`src/rtl/pcie_ss_ctrl_arb.sv`:
```
// Round-robin arbiter and sequencer for the PCIe subsystem sideband control port.
// Each requester has a one-entry buffer, and each grant runs as one command/ack transaction with a completion timeout.
module pcie_ss_ctrl_arb #(
  parameter int NUM_REQ        = 2,
  parameter int TIMEOUT_CYCLES = 1024
) (
  input  logic                    clk,
  input  logic                    rst_n,
  input  logic [NUM_REQ-1:0]      i_req_valid,
  output logic [NUM_REQ-1:0]      o_req_ready,
  input  logic [2*NUM_REQ-1:0]    i_req_cmd,
  input  logic [18*NUM_REQ-1:0]   i_req_addr,
  input  logic [32*NUM_REQ-1:0]   i_req_wdata,
  output logic [NUM_REQ-1:0]      o_req_done,
  output logic                    o_req_err,
  output logic [31:0]             o_req_rdata,
  output logic [1:0]              o_ss_ctrl_cmd,
  output logic [17:0]             o_ss_ctrl_addr,
  output logic [31:0]             o_ss_ctrl_writedata,
  input  logic [31:0]             i_ss_readdata,
  input  logic                    i_ss_ack,
  output logic                    o_busy,
  output logic [15:0]             o_timeout_cnt
);

  localparam int          RW        = (NUM_REQ > 1) ? $clog2(NUM_REQ) : 1;
  localparam logic [RW:0] NUM_REQ_W = (RW+1)'(NUM_REQ);
  localparam logic [31:0] TMO_LAST  = 32'(TIMEOUT_CYCLES - 1);
  localparam logic [1:0]  CMD_IDLE  = 2'b00;
  localparam logic [1:0]  CMD_WR    = 2'b01;
  localparam logic [1:0]  CMD_RD    = 2'b10;

  typedef enum logic [1:0] {
    ST_IDLE = 2'b00,
    ST_BUSY = 2'b01,
    ST_GAP  = 2'b10
  } state_t;

  state_t               state_r;
  logic [NUM_REQ-1:0]   pending_r;
  logic [NUM_REQ-1:0]   ready_r;
  logic [NUM_REQ-1:0]   done_r;
  logic                 err_r;
  logic [31:0]          rdata_r;
  logic [1:0]           ss_cmd_r;
  logic [17:0]          ss_addr_r;
  logic [31:0]          ss_wdata_r;
  logic                 busy_r;
  logic [15:0]          tocnt_r;
  logic [31:0]          timer_r;
  logic [RW-1:0]        rr_r;
  logic [RW-1:0]        grant_r;
  logic [1:0]           slot_cmd_r   [NUM_REQ];
  logic [17:0]          slot_addr_r  [NUM_REQ];
  logic [31:0]          slot_wdata_r [NUM_REQ];

  logic                 found_s;
  logic [RW-1:0]        pick_s;
  logic [NUM_REQ-1:0]   pending_nxt_s;

  function automatic logic [RW-1:0] rr_idx(input logic [RW-1:0] base, input int off);
    logic [RW:0] sum;
    sum = {1'b0, base} + off[RW:0];
    if (sum >= NUM_REQ_W) begin
      sum = sum - NUM_REQ_W;
    end else begin
      sum = sum;
    end
    return sum[RW-1:0];
  endfunction

  function automatic logic cmd_legal(input logic [1:0] c);
    case (c)
      CMD_WR, CMD_RD: return 1'b1;
      default:        return 1'b0;
    endcase
  endfunction

  // Round-robin search: first pending slot at or after rr, in modulo order.
  always_comb begin
    found_s = 1'b0;
    pick_s  = {RW{1'b0}};
    for (int k = 0; k < NUM_REQ; k++) begin
      if (!found_s && pending_r[rr_idx(rr_r, k)]) begin
        found_s = 1'b1;
        pick_s  = rr_idx(rr_r, k);
      end else begin
        found_s = found_s;
      end
    end
  end

  // Next pending vector: set on acceptance, cleared for the granted slot at the end of GAP.
  always_comb begin
    pending_nxt_s = pending_r;
    for (int i = 0; i < NUM_REQ; i++) begin
      pending_nxt_s[i] = (pending_r[i] | (i_req_valid[i] & ready_r[i])) &
                         ~((state_r == ST_GAP) && (grant_r == RW'(i)));
    end
  end

  // Request buffers, arbitration pointer and the transaction FSM with registered outputs.
  always_ff @(posedge clk) begin
    if (!rst_n) begin
      state_r    <= ST_IDLE;
      pending_r  <= {NUM_REQ{1'b0}};
      ready_r    <= {NUM_REQ{1'b1}};
      done_r     <= {NUM_REQ{1'b0}};
      err_r      <= 1'b0;
      rdata_r    <= 32'h0000_0000;
      ss_cmd_r   <= CMD_IDLE;
      ss_addr_r  <= 18'h0_0000;
      ss_wdata_r <= 32'h0000_0000;
      busy_r     <= 1'b0;
      tocnt_r    <= 16'h0000;
      timer_r    <= 32'h0000_0000;
      rr_r       <= {RW{1'b0}};
      grant_r    <= {RW{1'b0}};
      for (int i = 0; i < NUM_REQ; i++) begin
        slot_cmd_r[i]   <= 2'b00;
        slot_addr_r[i]  <= 18'h0_0000;
        slot_wdata_r[i] <= 32'h0000_0000;
      end
    end else begin
      pending_r <= pending_nxt_s;
      ready_r   <= ~pending_nxt_s;
      done_r    <= {NUM_REQ{1'b0}};
      for (int i = 0; i < NUM_REQ; i++) begin
        if (i_req_valid[i] && ready_r[i]) begin
          slot_cmd_r[i]   <= i_req_cmd[2*i +: 2];
          slot_addr_r[i]  <= i_req_addr[18*i +: 18];
          slot_wdata_r[i] <= i_req_wdata[32*i +: 32];
        end
      end
      case (state_r)
        ST_IDLE: begin
          if (found_s) begin
            grant_r <= pick_s;
            rr_r    <= rr_idx(pick_s, 32'sd1);
            busy_r  <= 1'b1;
            if (cmd_legal(slot_cmd_r[pick_s])) begin
              ss_cmd_r   <= slot_cmd_r[pick_s];
              ss_addr_r  <= slot_addr_r[pick_s];
              ss_wdata_r <= slot_wdata_r[pick_s];
              timer_r    <= 32'h0000_0000;
              state_r    <= ST_BUSY;
            end else begin
              // Illegal command completes with an error and never reaches the bus.
              err_r          <= 1'b1;
              rdata_r        <= 32'h0000_0000;
              done_r[pick_s] <= 1'b1;
              state_r        <= ST_GAP;
            end
          end
        end
        ST_BUSY: begin
          if (i_ss_ack) begin
            rdata_r         <= (ss_cmd_r == CMD_RD) ? i_ss_readdata : 32'h0000_0000;
            err_r           <= 1'b0;
            done_r[grant_r] <= 1'b1;
            ss_cmd_r        <= CMD_IDLE;
            state_r         <= ST_GAP;
          end else if (timer_r == TMO_LAST) begin
            rdata_r         <= 32'hFFFF_FFFF;
            err_r           <= 1'b1;
            done_r[grant_r] <= 1'b1;
            ss_cmd_r        <= CMD_IDLE;
            state_r         <= ST_GAP;
            if (tocnt_r != 16'hFFFF) begin
              tocnt_r <= tocnt_r + 16'd1;
            end
          end else begin
            timer_r <= timer_r + 32'd1;
          end
        end
        ST_GAP: begin
          busy_r  <= 1'b0;
          state_r <= ST_IDLE;
        end
        default: begin
          ss_cmd_r <= CMD_IDLE;
          busy_r   <= 1'b0;
          state_r  <= ST_IDLE;
        end
      endcase
    end
  end

  assign o_req_ready         = ready_r;
  assign o_req_done          = done_r;
  assign o_req_err           = err_r;
  assign o_req_rdata         = rdata_r;
  assign o_ss_ctrl_cmd       = ss_cmd_r;
  assign o_ss_ctrl_addr      = ss_addr_r;
  assign o_ss_ctrl_writedata = ss_wdata_r;
  assign o_busy              = busy_r;
  assign o_timeout_cnt       = tocnt_r;

endmodule
```
`config.mk`:
```
export PLATFORM = ihp-sg13g2
export DESIGN_NAME = pcie_ss_ctrl_arb
export DESIGN_NICKNAME = d
export VERILOG_FILES = /design/src/rtl/pcie_ss_ctrl_arb.sv
export SDC_FILE = /design/constraint.sdc
export NUM_CORES = 1
export LEC_CHECK = 0
export ABC_AREA = 1
export BUFFER_PORTS_ARGS = -buffer_cell sg13g2_buf_2
export CAP_MARGIN = 25
export CORE_AREA = 20 20 249 252
export DETAILED_ROUTE_END_ITERATION = 10
export DIE_AREA = 0 0 269 272
export PLACE_DENSITY = 0.58
export SLEW_MARGIN = 20
export SYNTH_ARGS = -nofsm -noshare
export SYNTH_HDL_FRONTEND = slang
export SYNTH_SLANG_ARGS = --single-unit
```
`constraint.sdc`:
```
create_clock -name clk -period 2.1 [get_ports clk]
set_clock_uncertainty 0.15 [all_clocks]
set_input_delay 0.21 -clock clk [delete_from_list [all_inputs] [get_ports clk]]
set_output_delay 0.21 -clock clk [all_outputs]
set_load 0.005 [all_outputs]
```
`ihp-sg13g2_excerpts/config.mk`:
```
# From ihp-sg13g2/config.mk (excerpt)
# The design's config.mk overrides what is set with ?=.
export DONT_USE_CELLS += \
sg13g2_lgcp_1 \
sg13g2_sighold \
sg13g2_slgcp_1 \
sg13g2_dfrbp_2
export MIN_ROUTING_LAYER    ?= Metal2
export MAX_ROUTING_LAYER    ?= Metal5
```
`ihp-sg13g2_excerpts/tech.lef`:
```
# From ihp-sg13g2/lef/sg13g2_tech.lef (excerpt)
LAYER Metal1
  TYPE ROUTING ;
  DIRECTION HORIZONTAL ;
  PITCH 0.42 ;
  WIDTH 0.16 ;
END Metal1
LAYER Metal2
  TYPE ROUTING ;
  DIRECTION VERTICAL ;
  PITCH 0.48 ;
  WIDTH 0.20 ;
END Metal2
LAYER Metal3
  TYPE ROUTING ;
  DIRECTION HORIZONTAL ;
  PITCH 0.42 ;
  WIDTH 0.20 ;
END Metal3
LAYER Metal4
  TYPE ROUTING ;
  DIRECTION VERTICAL ;
  PITCH 0.48 ;
  WIDTH 0.20 ;
END Metal4
LAYER Metal5
  TYPE ROUTING ;
  DIRECTION HORIZONTAL ;
  PITCH 0.42 ;
  WIDTH 0.20 ;
END Metal5
# From ihp-sg13g2/lef/sg13g2_stdcell.lef (excerpt)
SITE CoreSite
  CLASS CORE ;
  SIZE 0.48 BY 3.78 ;
END CoreSite
```
`ihp-sg13g2_excerpts/setRC.tcl`:
```
# From ihp-sg13g2/setRC.tcl (excerpt)
# Resistance in kohm and capacitance in pF, per um of wire. Final timing uses extracted values instead.
set_layer_rc -layer Metal2 -resistance 2.53519E-03 -capacitance 1.69121E-04
set_layer_rc -layer Metal3 -resistance 1.54329E-03 -capacitance 1.82832E-04
set_layer_rc -layer Metal4 -resistance 6.31424E-04 -capacitance 1.66454E-04
set_layer_rc -layer Metal5 -resistance 6.84051E-04 -capacitance 8.57431E-05
set_wire_rc -signal -resistance 2.07259E-03 -capacitance 1.73072E-04
set_wire_rc -clock -resistance 2.48603E-03 -capacitance 1.44812E-04
```
`ihp-sg13g2_excerpts/cells.lib`:
```
/* An excerpt, not the whole library; the values are those that the flow read. Cells: for some kinds
   of gate, the type with the most instances after synthesis of run 1. Some cells of the worst setup
   path after layout of run 1 are included. Some of that path's arcs have their delay table, with
   only the index points near the path's slews and loads. Further tables are examples, with their
   first few index points only. Everything else is left out. */
/* ihp-sg13g2/lib/sg13g2_stdcell_typ_1p20V_25C.lib */
library (sg13g2_stdcell_typ_1p20V_25C) {
  delay_model : table_lookup;
  capacitive_load_unit (1,pf);
  leakage_power_unit : "1pW";
  time_unit : "1ns";
  voltage_unit : "1V";
  input_threshold_pct_fall : 50;
  input_threshold_pct_rise : 50;
  nom_temperature : 25;
  nom_voltage : 1.2;
  output_threshold_pct_fall : 50;
  output_threshold_pct_rise : 50;
  slew_lower_threshold_pct_fall : 20;
  slew_lower_threshold_pct_rise : 20;
  slew_upper_threshold_pct_fall : 80;
  slew_upper_threshold_pct_rise : 80;
  operating_conditions (sg13g2_stdcell_typ_1p20V_25C) {
    process : 1;
    temperature : 25;
    voltage : 1.2;
  }
  lu_table_template (TIMING_DELAY_7x7ds1) {
    variable_1 : input_net_transition;
    variable_2 : total_output_net_capacitance;
  }
  power_lut_template (passive_POWER_7x1ds1) {
    variable_1 : input_transition_time;
  }
  cell (sg13g2_a21oi_1) {
    area : 9.072;
    cell_leakage_power : 114.477;
    pin (Y) {
      direction : "output";
      function : "!((A1*A2)+B1)";
      max_capacitance : 0.3;
    }
    pin (A1) {
      direction : "input";
      capacitance : 0.00301392;
      rise_capacitance : 0.00298592;
      fall_capacitance : 0.00304192;
    }
    pin (A2) {
      direction : "input";
      capacitance : 0.00304949;
      rise_capacitance : 0.00309582;
      fall_capacitance : 0.00300316;
    }
    pin (B1) {
      direction : "input";
      capacitance : 0.00287829;
      rise_capacitance : 0.0029488;
      fall_capacitance : 0.00280779;
    }
  }
  cell (sg13g2_buf_1) {
    area : 7.2576;
    pin (X) {
      direction : "output";
      function : "A";
      max_capacitance : 0.3;
      timing () {
        related_pin : "A";
        timing_sense : positive_unate;
        timing_type : combinational;
        cell_rise (TIMING_DELAY_7x7ds1) {
          index_1 ("0.174, 0.3294");
          index_2 ("0.001, 0.0234");
          values ( \
            "0.103788, 0.170779", \
            "0.132908, 0.202704" \
          );
        }
      }
    }
    pin (A) {
      direction : "input";
      capacitance : 0.00226339;
      rise_capacitance : 0.00229273;
      fall_capacitance : 0.00223405;
    }
  }
  cell (sg13g2_dfrbpq_1) {
    area : 48.9888;
    cell_leakage_power : 510.516;
    pin (Q) {
      direction : "output";
      function : "IQ";
      max_capacitance : 0.3;
      timing () {
        related_pin : "CLK";
        timing_sense : non_unate;
        timing_type : rising_edge;
        cell_rise (TIMING_DELAY_7x7ds1) {
          index_1 ("0.0186, 0.0966, 0.174");
          index_2 ("0.001, 0.0234");
          values ( \
            "0.156312, 0.221556", \
            "0.193883, 0.259702", \
            "0.219552, 0.28525" \
          );
        }
      }
    }
    pin (CLK) {
      direction : "input";
      capacitance : 0.00276968;
      rise_capacitance : 0.00296935;
      fall_capacitance : 0.00253673;
      internal_power () {
        rise_power (passive_POWER_7x1ds1) {
          index_1 ("0.0186, 0.0966, 0.174");
          values ( \
            "0.0110468, 0.0106605, 0.0106869" \
          );
        }
      }
    }
    pin (D) {
      direction : "input";
      capacitance : 0.00141962;
      rise_capacitance : 0.00140953;
      fall_capacitance : 0.00142972;
    }
    pin (RESET_B) {
      direction : "input";
      capacitance : 0.00508666;
      rise_capacitance : 0.00509659;
      fall_capacitance : 0.00507838;
    }
    ff (IQ,IQN) {
      clear : "RESET_B'";
      clocked_on : "CLK";
      next_state : "D";
    }
  }
  cell (sg13g2_inv_1) {
    area : 5.4432;
    cell_leakage_power : 63.0032;
    pin (Y) {
      direction : "output";
      function : "!(A)";
      max_capacitance : 0.3;
    }
    pin (A) {
      direction : "input";
      capacitance : 0.00286745;
      rise_capacitance : 0.0029192;
      fall_capacitance : 0.00281571;
    }
  }
  cell (sg13g2_nand2_1) {
    area : 7.2576;
    cell_leakage_power : 81.2456;
    pin (Y) {
      direction : "output";
      function : "!(A*B)";
      max_capacitance : 0.3;
    }
    pin (A) {
      direction : "input";
      capacitance : 0.00288593;
      rise_capacitance : 0.00292764;
      fall_capacitance : 0.00284422;
    }
    pin (B) {
      direction : "input";
      capacitance : 0.00297812;
      rise_capacitance : 0.00309603;
      fall_capacitance : 0.0028602;
    }
  }
  cell (sg13g2_nand3_1) {
    area : 9.072;
    pin (Y) {
      direction : "output";
      function : "!(A*B*C)";
      max_capacitance : 0.3;
      timing () {
        related_pin : "A";
        timing_sense : negative_unate;
        timing_type : combinational;
        cell_fall (TIMING_DELAY_7x7ds1) {
          index_1 ("0.0186, 0.0966, 0.174");
          index_2 ("0.001, 0.0234");
          values ( \
            "0.0439296, 0.180243", \
            "0.0694206, 0.217081", \
            "0.0856332, 0.252329" \
          );
        }
      }
    }
    pin (A) {
      direction : "input";
      capacitance : 0.00287977;
      rise_capacitance : 0.00291574;
      fall_capacitance : 0.0028438;
    }
    pin (B) {
      direction : "input";
      capacitance : 0.00300949;
      rise_capacitance : 0.00311491;
      fall_capacitance : 0.00290407;
    }
    pin (C) {
      direction : "input";
      capacitance : 0.00297917;
      rise_capacitance : 0.00310025;
      fall_capacitance : 0.00285809;
    }
  }
  cell (sg13g2_nor2b_2) {
    area : 12.7008;
    pin (Y) {
      direction : "output";
      function : "!(A+!B_N)";
      max_capacitance : 0.6;
      timing () {
        related_pin : "A";
        timing_sense : negative_unate;
        timing_type : combinational;
        cell_rise (TIMING_DELAY_7x7ds1) {
          index_1 ("0.0186, 0.0966, 0.174");
          index_2 ("0.001, 0.0468");
          values ( \
            "0.0307219, 0.166918", \
            "0.0513053, 0.202243", \
            "0.0617032, 0.235822" \
          );
        }
      }
    }
    pin (A) {
      direction : "input";
      capacitance : 0.00567165;
      rise_capacitance : 0.00582798;
      fall_capacitance : 0.00551533;
    }
    pin (B_N) {
      direction : "input";
      capacitance : 0.00268047;
      rise_capacitance : 0.00272502;
      fall_capacitance : 0.00263592;
    }
  }
  cell (sg13g2_o21ai_1) {
    area : 9.072;
    cell_leakage_power : 126.64;
    pin (Y) {
      direction : "output";
      function : "!((A1+A2)*B1)";
      max_capacitance : 0.3;
    }
    pin (A1) {
      direction : "input";
      capacitance : 0.00337155;
      rise_capacitance : 0.00346418;
      fall_capacitance : 0.00327892;
    }
    pin (A2) {
      direction : "input";
      capacitance : 0.0033406;
      rise_capacitance : 0.00352754;
      fall_capacitance : 0.00315366;
    }
    pin (B1) {
      direction : "input";
      capacitance : 0.00320963;
      rise_capacitance : 0.00329962;
      fall_capacitance : 0.00311964;
    }
  }
}
```
The excerpt's cells in the synthesized netlist of run 1
{ "synth_cells_by_type": {"columns": ["cell_type", "count", "area_um2"], "rows": [
  ["dfrbpq_1", 248, 12149.2],
  ["o21ai_1", 228, 2068.4],
  ["inv_1", 219, 1192.1],
  ["nand2_1", 169, 1226.5],
  ["a21oi_1", 161, 1460.6],
  ["buf_1", 74, 537.1],
  ["nand3_1", 17, 154.2],
  ["nor2b_2", 3, 38.1],
  ["other types (22)", 215, 1912.3],
  ["total", 1334, 20738.5]
]} }

Cell delays on the worst setup path of the routed design of run 1
With extracted wires. A load is pins plus wire; the timer also models wire resistance, so a delay can differ from the table's value at that load.
{ "layout_launch": {"path_type": "register -> register", "launch_clock_arrival_ns": 0.2938} }
{ "layout_path_arcs": {"columns": ["cell_type", "arc", "edges", "wire_delay_in_ns", "in_slew_ns", "fanout", "load_pF", "cell_delay_ns", "t_out_ns"], "rows": [
  ["dfrbpq_1", "CLK -> Q", "rise -> rise", 0.0000, 0.0251, 4, 0.0185, 0.2103, 0.5041],
  ["nand2_2", "A -> Y", "rise -> fall", 0.0002, 0.0827, 2, 0.0096, 0.0669, 0.5712],
  ["nor2b_2", "A -> Y", "fall -> rise", 0.0001, 0.0497, 2, 0.0078, 0.0599, 0.6312],
  ["nand3_1", "A -> Y", "rise -> fall", 0.0000, 0.0536, 4, 0.0171, 0.1566, 0.7878],
  ["buf_1", "A -> X", "fall -> fall", 0.0000, 0.1611, 1, 0.0066, 0.1165, 0.9044],
  ["nor2_2", "B -> Y", "fall -> rise", 0.0001, 0.0340, 4, 0.0181, 0.0891, 0.9936],
  ["nand2b_2", "B -> Y", "rise -> fall", 0.0001, 0.0918, 2, 0.0110, 0.0735, 1.0672],
  ["nor2b_2", "A -> Y", "fall -> rise", 0.0002, 0.0553, 4, 0.0204, 0.1009, 1.1682],
  ["nand4_1", "C -> Y", "rise -> fall", 0.0002, 0.1026, 2, 0.0095, 0.1756, 1.3440],
  ["buf_1", "A -> X", "fall -> fall", 0.0001, 0.1386, 2, 0.0136, 0.1285, 1.4726],
  ["nor4_2", "B -> Y", "fall -> rise", 0.0002, 0.0530, 4, 0.0146, 0.1994, 1.6723],
  ["buf_1", "A -> X", "rise -> rise", 0.0002, 0.1825, 2, 0.0093, 0.1301, 1.8026],
  ["o21ai_1", "A2 -> Y", "rise -> fall", 0.0001, 0.0508, 1, 0.0037, 0.0609, 1.8635],
  ["a21oi_1", "B1 -> Y", "fall -> rise", 0.0000, 0.0644, 1, 0.0046, 0.0825, 1.9461]
]} }
{ "layout_path_end": {"arrival_time_ns": 1.9461, "t_required_ns": 2.1146, "path_slack_ns": 0.1685} }

==> results.sh, run 1 <==
export IMPL_start_kind="flop"
export IMPL_firstDrtPassIters=4
export IMPL_grt_ovfl_total=0
export IMPL_final_nets=2166
export IMPL_die_area_sq_um=73200
export IMPL_final_antenna_net_count=0
export IMPL_grt_start_max_net_pins=9
export IMPL_gp_congestion=0.573
export IMPL_cts_tree="done"
export IMPL_std_cell_rows=60
export IMPL_critPathCaptureType="flop"
export IMPL_grt_usage_pct=8.42
export IMPL_worst_pin_slew_ns=0.513
export IMPL_clockBufferDepth=3
export IMPL_fin_crit_ns=1.93
export IMPL_fp_dieW_um=269
export IMPL_pin_count=247
export IMPL_critical_path_required_ns=2.11
export IMPL_p_int_mw=10.5
export IMPL_p_clk_share_pct=29.7
export IMPL_synth_warnings=1
export IMPL_hold_viol_final=0
export IMPL_arrival_ns=1.95
export IMPL_p_leak_nw=1620
export IMPL_portBuffers=246
export IMPL_root_buffer="buf_8"
export IMPL_fin_crit_sh_pct=92.0
export IMPL_netlist_area_sq_um=20700
export IMPL_cp_top_family="simple AND/OR/NAND/NOR gates"
export IMPL_die_h_um=272
export IMPL_crit_type="reg2reg"
export IMPL_avgSynthCellArea_sq_um=15.5
export IMPL_setup_worst_path_start="timer_r[0]"
export IMPL_synth_xor_area_share_pct=0.350
export IMPL_ys_ff_latch=248
export IMPL_area_growth_pct=37.7
export IMPL_ys_types=30
export IMPL_setup_viol=0
export IMPL_antenna_found_initial=0
export IMPL_insertedDiodeCount=0
export IMPL_hold_class="in2reg"
export IMPL_drv_fanout=0
export IMPL_yosys_area_share_simple_pct=15.0
export IMPL_cp_slowest_stage_delay_ns=0.21
export IMPL_wl_per_cell_um=23.2
export IMPL_taps=0
export IMPL_synth_comb_area_leader="compound AO/OA/AOI/OAI gates"
export IMPL_ir_drop_mv=15.0
export IMPL_muxShareOfSynthArea_pct=0
export IMPL_via_per_inst=5.01
export IMPL_synthCells=1334
export IMPL_crit_slowest_cell="dfrbpq_1"
export IMPL_h_tree_depth=3
export IMPL_grt_first_pass_wirelength_um=72600
export IMPL_seq_area_frac_synth_pct=58.6
export IMPL_seqPwrFrac_pct=56.8
export IMPL_cts_sinks=248
export IMPL_switching_share_pct=19.9
export IMPL_core_area_sq_um=51800
export IMPL_place_hpwl_um=36600
export IMPL_crit_chain="nand2_2, nor2b_2, nand3_1, buf_1, nor2_2, nand2b_2, nor2b_2, nand4_1, buf_1, nor4_2, buf_1, o21ai_1, a21oi_1"
export IMPL_drive_gt1_share_pct=16.4
export IMPL_hp_start="i_ss_readdata[31]"
export IMPL_cts_buffers=40
export IMPL_clk_pin_slew_ns=0.03
export IMPL_start_util_pct=40.0
export IMPL_status="finished clean"
export IMPL_grt_pass1_vias=10866
export IMPL_cp_num_buf_inv=3
export IMPL_fmax_mhz=518
export IMPL_power_switching_mw=2.61
export IMPL_synth_compound_area_share_pct=17.5
export IMPL_power_frac_comb_pct=13.5
export IMPL_cap_violations=0
export IMPL_final_instance_count_excl_fill=2024
export IMPL_crit_fanout=4
export IMPL_final_util_pct=55.1
export IMPL_wirelength_um=47000
export IMPL_first_iter_violations=409
export IMPL_slew_viol_final=0
export IMPL_slew_headroom_pct=79.5
export IMPL_via_count=10146
export IMPL_drc=0
export IMPL_power_density_nw_per_um2=460
export IMPL_insertion_delay_ns=0.30
export IMPL_dp_cells=1873
export IMPL_final_common_cell="buf_2"
export IMPL_r2r_start="timer_r[0]"
export IMPL_layout_common_cells="260 x buf_2, 248 x dfrbpq_1, 248 x tiehi"
export IMPL_cpMostUsedCell="buf_1"
## through the flow
stage                     hold slack (ns)  setup TNS (ns)  total power [mW]  setup slack (ns)  instance area (sq um)
after floorplan                     0.101               0              8.29             0.381                  22500
after global placement              0.121               0              9.13             0.143                  25100
after detailed placement            0.122               0              9.16             0.119                  25100
after CTS                          0.0509               0              13.2             0.109                  28500
after global routing               0.0605        -0.00549              13.7          -0.00328                  28600
final                              0.0763               0              13.1             0.168                  28600
## worst paths after layout
path,end,slack (ns),depth (start not counted)
max,timer_r[24],0.17,13
min,o_req_rdata[31],0.08,5
max reg2reg,timer_r[24],0.17,13
min reg2reg,timer_r[5],0.12,1
## what timing repair did
action                                  in CTS  in global routing
hold buffers                               105                  0
hold endpoints to repair                   105                  0
resized for setup                            0                  8
setup buffers                                0                  5
endpoints found under the setup margin       0                 39
## per-layer routing
metal	GRT usage (%)	vias to the layer above	wire (um)
Metal2	20.2	4415	24000
Metal4	0.101	2	983
Metal3	14.1	112	22100
Metal5	0	-	2
Metal1	-	5617	-
## power by group through the flow
stage / clock [mW] / combinational (mW) / sequential [mW]
floorplan: 0 / 0.833 / 7.46
global placement: 0 / 1.63 / 7.50
detailed placement: 0 / 1.65 / 7.52
CTS: 3.96 / 1.78 / 7.47
global route: 4.13 / 2.01 / 7.51
finish: 3.90 / 1.78 / 7.45
## Yosys cell counts (all sizes together)
cell,count,area (sq um)
a21oi,162,1480
a221oi,3,43.5
a22oi,3,32.5
and2,7,63.5
and3,2,25.4
buf,78,579
dfrbpq,248,12100
inv,221,1210
nand2,176,1300
nand2b,1,14.5
nand3,17,154
nand3b,1,12.7
nand4,8,87.1
nor2,117,867
nor2b,12,120
nor3,36,348
nor4,8,109
o21ai,228,2070
tiehi,1,7.26
xnor2,3,43.5
xor2,2,29.0
## cells by family after synthesis
kind of cell,after synthesis
compound gates,396
xor+xnor,5
buf+inv,299
flops,248
other cells,1
simple gates,385
## worst reg2reg max path: stages (launching register included)
cell,delay (ns)
dfrbpq_1,0.21
nand2_2,0.07
nor2b_2,0.06
nand3_1,0.16
buf_1,0.12
nor2_2,0.09
nand2b_2,0.07
nor2b_2,0.10
nand4_1,0.18
buf_1,0.13
nor4_2,0.20
buf_1,0.13
o21ai_1,0.06
a21oi_1,0.08
## flip-flops by register name, indices dropped and copies added, names as in the netlist, 2 cells and up
signal,cells
o_ss_ctrl_writedata,32
slot_cmd_r,4
o_timeout_cnt,16
o_req_done,2
timer_r,32
state_r,2
o_ss_ctrl_addr,18
o_req_ready,2
o_ss_ctrl_cmd,2
slot_addr_r,36
pending_r,2
o_req_rdata,32
slot_wdata_r,64
## area by class of cell
class	instances	area, sq um
Clock buffer	41	1660
Sequential cell	248	12100
Tie cell	248	1800
Fill cell	2897	23300
Multi-Input combinational cell	786	6830
Timing Repair Buffer	480	4920
Inverter	221	1210
Note: power is estimated with default switching activity, not from simulation.
==> run 2: changes to the inputs <==
Settings changed: CELL_PAD_IN_SITES_DETAIL_PLACEMENT set to 1, CELL_PAD_IN_SITES_GLOBAL_PLACEMENT set to 2, CORE_AREA 20 20 249 252 to 20 20 262 265, DIE_AREA 0 0 269 272 to 0 0 282 285, PLACE_DENSITY 0.58 to 0.78, RECOVER_POWER set to 25.
==> run 2 against run 1 <==
- sequential share of layout area decreased by 0.14 points
- register-to-register slack about the same
- worst setup slack improved by 0.010 ns
- clock-buffer cell count unchanged
- cell area increased by 0.33%
- die area increased by 9.8%
- sequential power about the same
- worst hold slack got worse by 0.0011 ns
- critical path type unchanged
- first-iteration DRC count decreased by 13%
==> results.sh, run 2 (synthesized netlist as in run 1, its figures left out) <==
export IMPL_root_buffer="buf_8"
export IMPL_hp_start="i_ss_readdata[21]"
export IMPL_slew_headroom_pct=87.7
export IMPL_die_h_um=285
export IMPL_via_per_inst=5.04
export IMPL_setup_viol=0
export IMPL_fin_crit_ns=1.92
export IMPL_final_nets=2185
export IMPL_r2r_start="pending_r[1]"
export IMPL_hold_depth=5
export IMPL_start_util_pct=35.5
export IMPL_crit_chain="inv_2, a21oi_2, nand2_1, nand2_1, inv_1, nand2_1, nand3_1, buf_4, nand2_2, nand4_1, buf_2, buf_1, nor4_2, buf_1, o21ai_1, a21oi_1"
export IMPL_grt_start_max_net_pins=9
export IMPL_insertion_delay_ns=0.29
export IMPL_crit_slowest_cell="dfrbpq_1"
export IMPL_drv_fanout=0
export IMPL_antenna_found_initial=0
export IMPL_r2r_cells=16
export IMPL_holdWs_ns=0.0752
export IMPL_grt_first_pass_wirelength_um=78100
export IMPL_dp_slack_ns=-0.0126
export IMPL_grt_usage_pct=8.29
export IMPL_largest_register="slot_wdata_r"
export IMPL_h_tree_depth=3
export IMPL_wirelength_um=51100
export IMPL_final_antenna_net_count=0
export IMPL_cp_num_buf_inv=6
export IMPL_grt_pass1_vias=11329
export IMPL_clockBufferDepth=3
export IMPL_status="finished clean"
export IMPL_area_growth_pct=38.2
export IMPL_crit_fanout=7
export IMPL_firstDrtPassIters=4
export IMPL_taps=0
export IMPL_via_count=10301
export IMPL_ir_drop_mv=6.77
export IMPL_grt_ovfl_total=0
export IMPL_worst_pin_slew_ns=0.309
export IMPL_fin_crit_sh_pct=91.5
export IMPL_fmax_mhz=520
export IMPL_clk_pin_slew_ns=0.03
export IMPL_start_kind="flop"
export IMPL_cap_violations=0
export IMPL_cts_tree="done"
export IMPL_fp_dieW_um=282
export IMPL_power_density_nw_per_um2=460
export IMPL_fin_ws_ns=0.178
export IMPL_wl_per_cell_um=25.0
export IMPL_hold_viol_final=0
export IMPL_die_area_sq_um=80400
export IMPL_insertedDiodeCount=0
export IMPL_p_leak_nw=1830
export IMPL_cts_buffers=40
export IMPL_cpMostUsedCell="nand2_1"
export IMPL_pin_count=247
export IMPL_core_area_sq_um=58400
export IMPL_cts_sinks=248
export IMPL_cp_top_family="simple AND/OR/NAND/NOR gates"
export IMPL_first_iter_violations=355
export IMPL_critPathCaptureType="flop"
export IMPL_largest_reg_flops=64
export IMPL_slew_viol_final=0
export IMPL_cp_slowest_stage_delay_ns=0.22
export IMPL_critical_path_required_ns=2.12
export IMPL_r2r_end="timer_r[24]"
export IMPL_portBuffers=246
export IMPL_std_cell_rows=64
export IMPL_reg_top3="slot_wdata_r: 64 flops, slot_addr_r: 36 flops"
export IMPL_place_hpwl_um=39700
export IMPL_nFillCells=4073
export IMPL_reg2reg_slack_ns=0.18
export IMPL_drive_gt1_share_pct=12.5
export IMPL_arrival_ns=1.94
export IMPL_crit_type="reg2reg"
export IMPL_hold_path_end="o_req_rdata[21]"
export IMPL_drc=0
export IMPL_hold_class="in2reg"
export IMPL_layout_common_cells="248 x dfrbpq_1, 248 x tiehi, 228 x o21ai_1"
export IMPL_gp_congestion=0.587
## run 2: changes by cell type in the layout (fill, tap and decap cells not counted)
cell     change
buf_2       -88
nand2_2      +2
buf_8        +5
nor2b_1      -1
inv_1        +1
inv_2        -1
buf_1       +99
nor2_1       -1
nor2b_2      +1
nor2_2       +1
nand2_1      -2
buf_4        +3
## run 2: repair_timing
action / CTS / global route
hold endpoints to repair: 105 / 0
hold buffers: 105 / 0
endpoints found under the setup margin: 4 / 53
pin swaps: 0 / 3
resized for setup: 0 / 9
setup buffers: 1 / 9
## run 2: worst register-to-register path, delay by kind of cell (launching register included)
| kind | cells | stage delay [ns] |
|---|---|---|
| compound gates | 3 | 0.26 |
| buf+inv | 6 | 0.54 |
| flops | 1 | 0.22 |
| simple gates | 7 | 0.63 |
## run 2: worst max path at each step
| stage | slack, ns | startpoint | cells past startpoint | to |
|---|---|---|---|---|
| 2_1_floorplan | 0.38 | timer_r[0] | 16 | o_timeout_cnt[8] |
| 3_3_place_gp | 0.14 | timer_r[0] | 13 | o_req_rdata[4] |
| 3_5_place_dp | -0.01 | timer_r[0] | 14 | o_req_rdata[22] |
| 4_1_cts | 0.02 | timer_r[25] | 14 | o_req_rdata[22] |
| 5_1_grt | -0.05 | pending_r[1] | 17 | timer_r[21] |
| 6_report | 0.18 | pending_r[1] | 16 | timer_r[24] |
## run 2: layout make-up
class / count / area, sq um / area share [%]
Timing Repair Buffer: 499 / 5000 / 17.4
Tie cell: 248 / 1800 / 6.28
Clock buffer: 41 / 1660 / 5.81
Multi-Input combinational cell: 786 / 6840 / 23.9
Sequential cell: 248 / 12100 / 42.4
Inverter: 221 / 1210 / 4.22
## run 2: through the flow
step	util (%)	power (mW)	setup TNS (ns)	area [sq um]	cells
2_1_floorplan	-	8.29	0	22500	1581
3_3_place_gp	43.3	9.22	0	25300	1882
3_5_place_dp	43.3	9.28	-0.0223	25300	1887
4_1_cts	49.1	13.4	0	28700	2034
5_1_grt	49.1	13.7	-0.193	28700	2043
6_report	49.1	13.2	0	28700	2043
## run 2: metal layers
layer	track usage [%]	up-vias	routed length, um
Metal1	-	5660	-
Metal2	20.4	4582	27600
Metal3	13.4	59	23100
Metal4	0.0433	0	434
Metal5	0	-	0
## run 2: power breakdown
part	switching (mW)	internal (mW)	total (mW)
Clock	1.40	2.53	3.93
Combinational	1.07	0.743	1.81
Sequential	0.206	7.24	7.45
Total	2.67	10.5	13.2
==> run 3: changes to the inputs <==
Settings changed: SETUP_SLACK_MARGIN set to 0.4.
==> run 3 against run 2 <==
- critical path depth fell by 1
- sequential power barely moved
- combinational power rose by 32%
- core utilization rose by 2.6 points
- die area did not move
- flip-flop and latch count did not move
- largest power group unchanged
- cell area rose by 5.3%
- global-route usage barely moved
- power rose by 4.2%
==> results.sh, run 3 (synthesized netlist as in run 1, its figures left out) <==
export IMPL_status="finished clean"
export IMPL_r2r_start="timer_r[0]"
export IMPL_largest_register="slot_wdata_r"
export IMPL_clockBufferDepth=3
export IMPL_final_util_pct=51.7
export IMPL_r2r_end="timer_r[31]"
export IMPL_hold_viol_final=0
export IMPL_grt_pass1_vias=11541
export IMPL_crit_slowest_cell="dfrbpq_2"
export IMPL_firstDrtPassIters=4
export IMPL_slew_headroom_pct=85.9
export IMPL_r2r_cells=15
export IMPL_via_count=10734
export IMPL_hold_path_end="o_req_rdata[21]"
export IMPL_critPathCaptureType="flop"
export IMPL_drv_fanout=0
export IMPL_portBuffers=246
export IMPL_insertion_delay_ns=0.29
export IMPL_holdWs_ns=0.0758
export IMPL_wirelength_um=53400
export IMPL_fin_crit_sh_pct=91.6
export IMPL_grtUsagemetal2_pct=20.5
export IMPL_die_area_sq_um=80400
export IMPL_dp_slack_ns=0.0941
export IMPL_final_antenna_net_count=0
export IMPL_fmax_mhz=520
export IMPL_insertedDiodeCount=0
export IMPL_arrival_ns=1.94
export IMPL_fin_crit_ns=1.92
export IMPL_reg_top3="slot_wdata_r: 64 flops, slot_addr_r: 36 flops"
export IMPL_grt_ovfl_total=0
export IMPL_gp_congestion=0.589
export IMPL_critical_path_required_ns=2.11
export IMPL_via_per_inst=5.06
export IMPL_place_hpwl_um=39700
export IMPL_final_instance_count_excl_fill=2120
export IMPL_rsz0062_at_grt="yes"
export IMPL_start_kind="flop"
export IMPL_grt_first_pass_wirelength_um=78600
export IMPL_cap_violations=0
export IMPL_root_buffer="buf_8"
export IMPL_final_nets=2262
export IMPL_cts_buffers=40
export IMPL_die_h_um=285
export IMPL_core_area_sq_um=58400
export IMPL_fin_ws_ns=0.176
export IMPL_wl_per_cell_um=25.2
export IMPL_largest_reg_flops=64
export IMPL_cts_sinks=248
export IMPL_final_common_cell="tiehi"
export IMPL_slew_viol_final=0
export IMPL_grt_usage_pct=8.31
export IMPL_first_iter_violations=404
export IMPL_grt_start_max_net_pins=9
export IMPL_grt_use_metal4_pct=0
export IMPL_hold_depth=5
export IMPL_placed_area_sq_um=25100
export IMPL_crit_fanout=4
export IMPL_power_total_mw=13.7
export IMPL_fp_dieW_um=282
export IMPL_pin_count=247
export IMPL_p_leak_nw=1740
export IMPL_power_density_nw_per_um2=455
export IMPL_cpMostUsedCell="nor2b_2"
export IMPL_drc=0
export IMPL_h_tree_depth=3
export IMPL_ir_drop_mv=6.05
export IMPL_crit_type="reg2reg"
export IMPL_tns_ns=0
export IMPL_setup_viol=0
export IMPL_crit_chain="nand2_2, nor2b_2, nand3_1, buf_2, nor2_2, nand2b_2, nor2b_2, buf_1, nand4_1, nor4_2, buf_2, nand2_2, nor2b_2, a21oi_1, nor3_1"
export IMPL_antenna_found_initial=0
export IMPL_grt_util_metal3_pct=13.5
export IMPL_top_usage_layer="Metal2"
export IMPL_start_util_pct=35.5
export IMPL_reg2reg_slack_ns=0.18
export IMPL_clk_pin_slew_ns=0.02
export IMPL_std_cell_rows=64
export IMPL_taps=0
export IMPL_dp_cells=1870
export IMPL_drive_gt1_share_pct=17.2
export IMPL_cts_tree="done"
export IMPL_cp_slowest_stage_delay_ns=0.19
export IMPL_worst_pin_slew_ns=0.353
export IMPL_hold_class="in2reg"
export IMPL_area_growth_pct=45.5
export IMPL_layout_common_cells="248 x tiehi, 243 x buf_1, 241 x dfrbpq_1"
export IMPL_hp_start="i_ss_readdata[21]"
export IMPL_final_area_sq_um=30200
==> run 3: changes by cell type in the layout (fill, tap and decap cells not counted), moves of 13 or more <==
cell and change:
buf_1 +30, buf_2 +22, nand2_1 -17, nand2_2 +17, nor3_1 -13, nor3_2 +13
==> run 3: worst max path at each step <==
stage,startpoint,cells after the start,endpoint
after floorplan,timer_r[0],16,o_timeout_cnt[8]
after global placement,timer_r[0],13,o_req_rdata[13]
after detailed placement,timer_r[0],13,o_req_rdata[17]
after CTS,timer_r[1],13,timer_r[26]
after global routing,timer_r[0],16,timer_r[31]
final,timer_r[0],15,timer_r[31]
==> run 3: final cells by class <==
class / count / area, sq um
fillers: 4090 / 28200
flip-flops and latches: 248 / 12200
multi-input cells: 786 / 7070
repair buffers: 576 / 6240
tie cells: 248 / 1800
clock buffers: 41 / 1660
inverters: 221 / 1240
==> run 3: per-layer routing <==
metal | routed length [um] | vias up
Metal1 | - | 5817
Metal2 | 29300 | 4839
Metal4 | 411 | 0
Metal5 | 0 | -
Metal3 | 23800 | 78
==> run 3: worst max-delay path, delay by kind of cell, from the launching register on <==
family                 cells  cell delay [ns]
and+or+nand+nor           11             1.00
buffers and inverters      3             0.36
AOI/OAI and AO/OA          1             0.08
DFF                        1             0.19
==> run 3: what timing repair did <==
action                                  4_1_cts  5_1_grt
hold endpoints to repair                    106        0
hold buffers                                106        0
gates resized for setup                      47      138
pin swaps                                    25       46
endpoints found under the setup margin      110      129
setup buffers                                51       52
==> run 3: where the power goes <==
| group | internal (mW) | total, mW | switching (mW) |
|---|---|---|---|
| logic | 1.20 | 2.39 | 1.19 |
| clock network | 2.52 | 3.88 | 1.35 |
| registers | 7.24 | 7.47 | 0.228 |
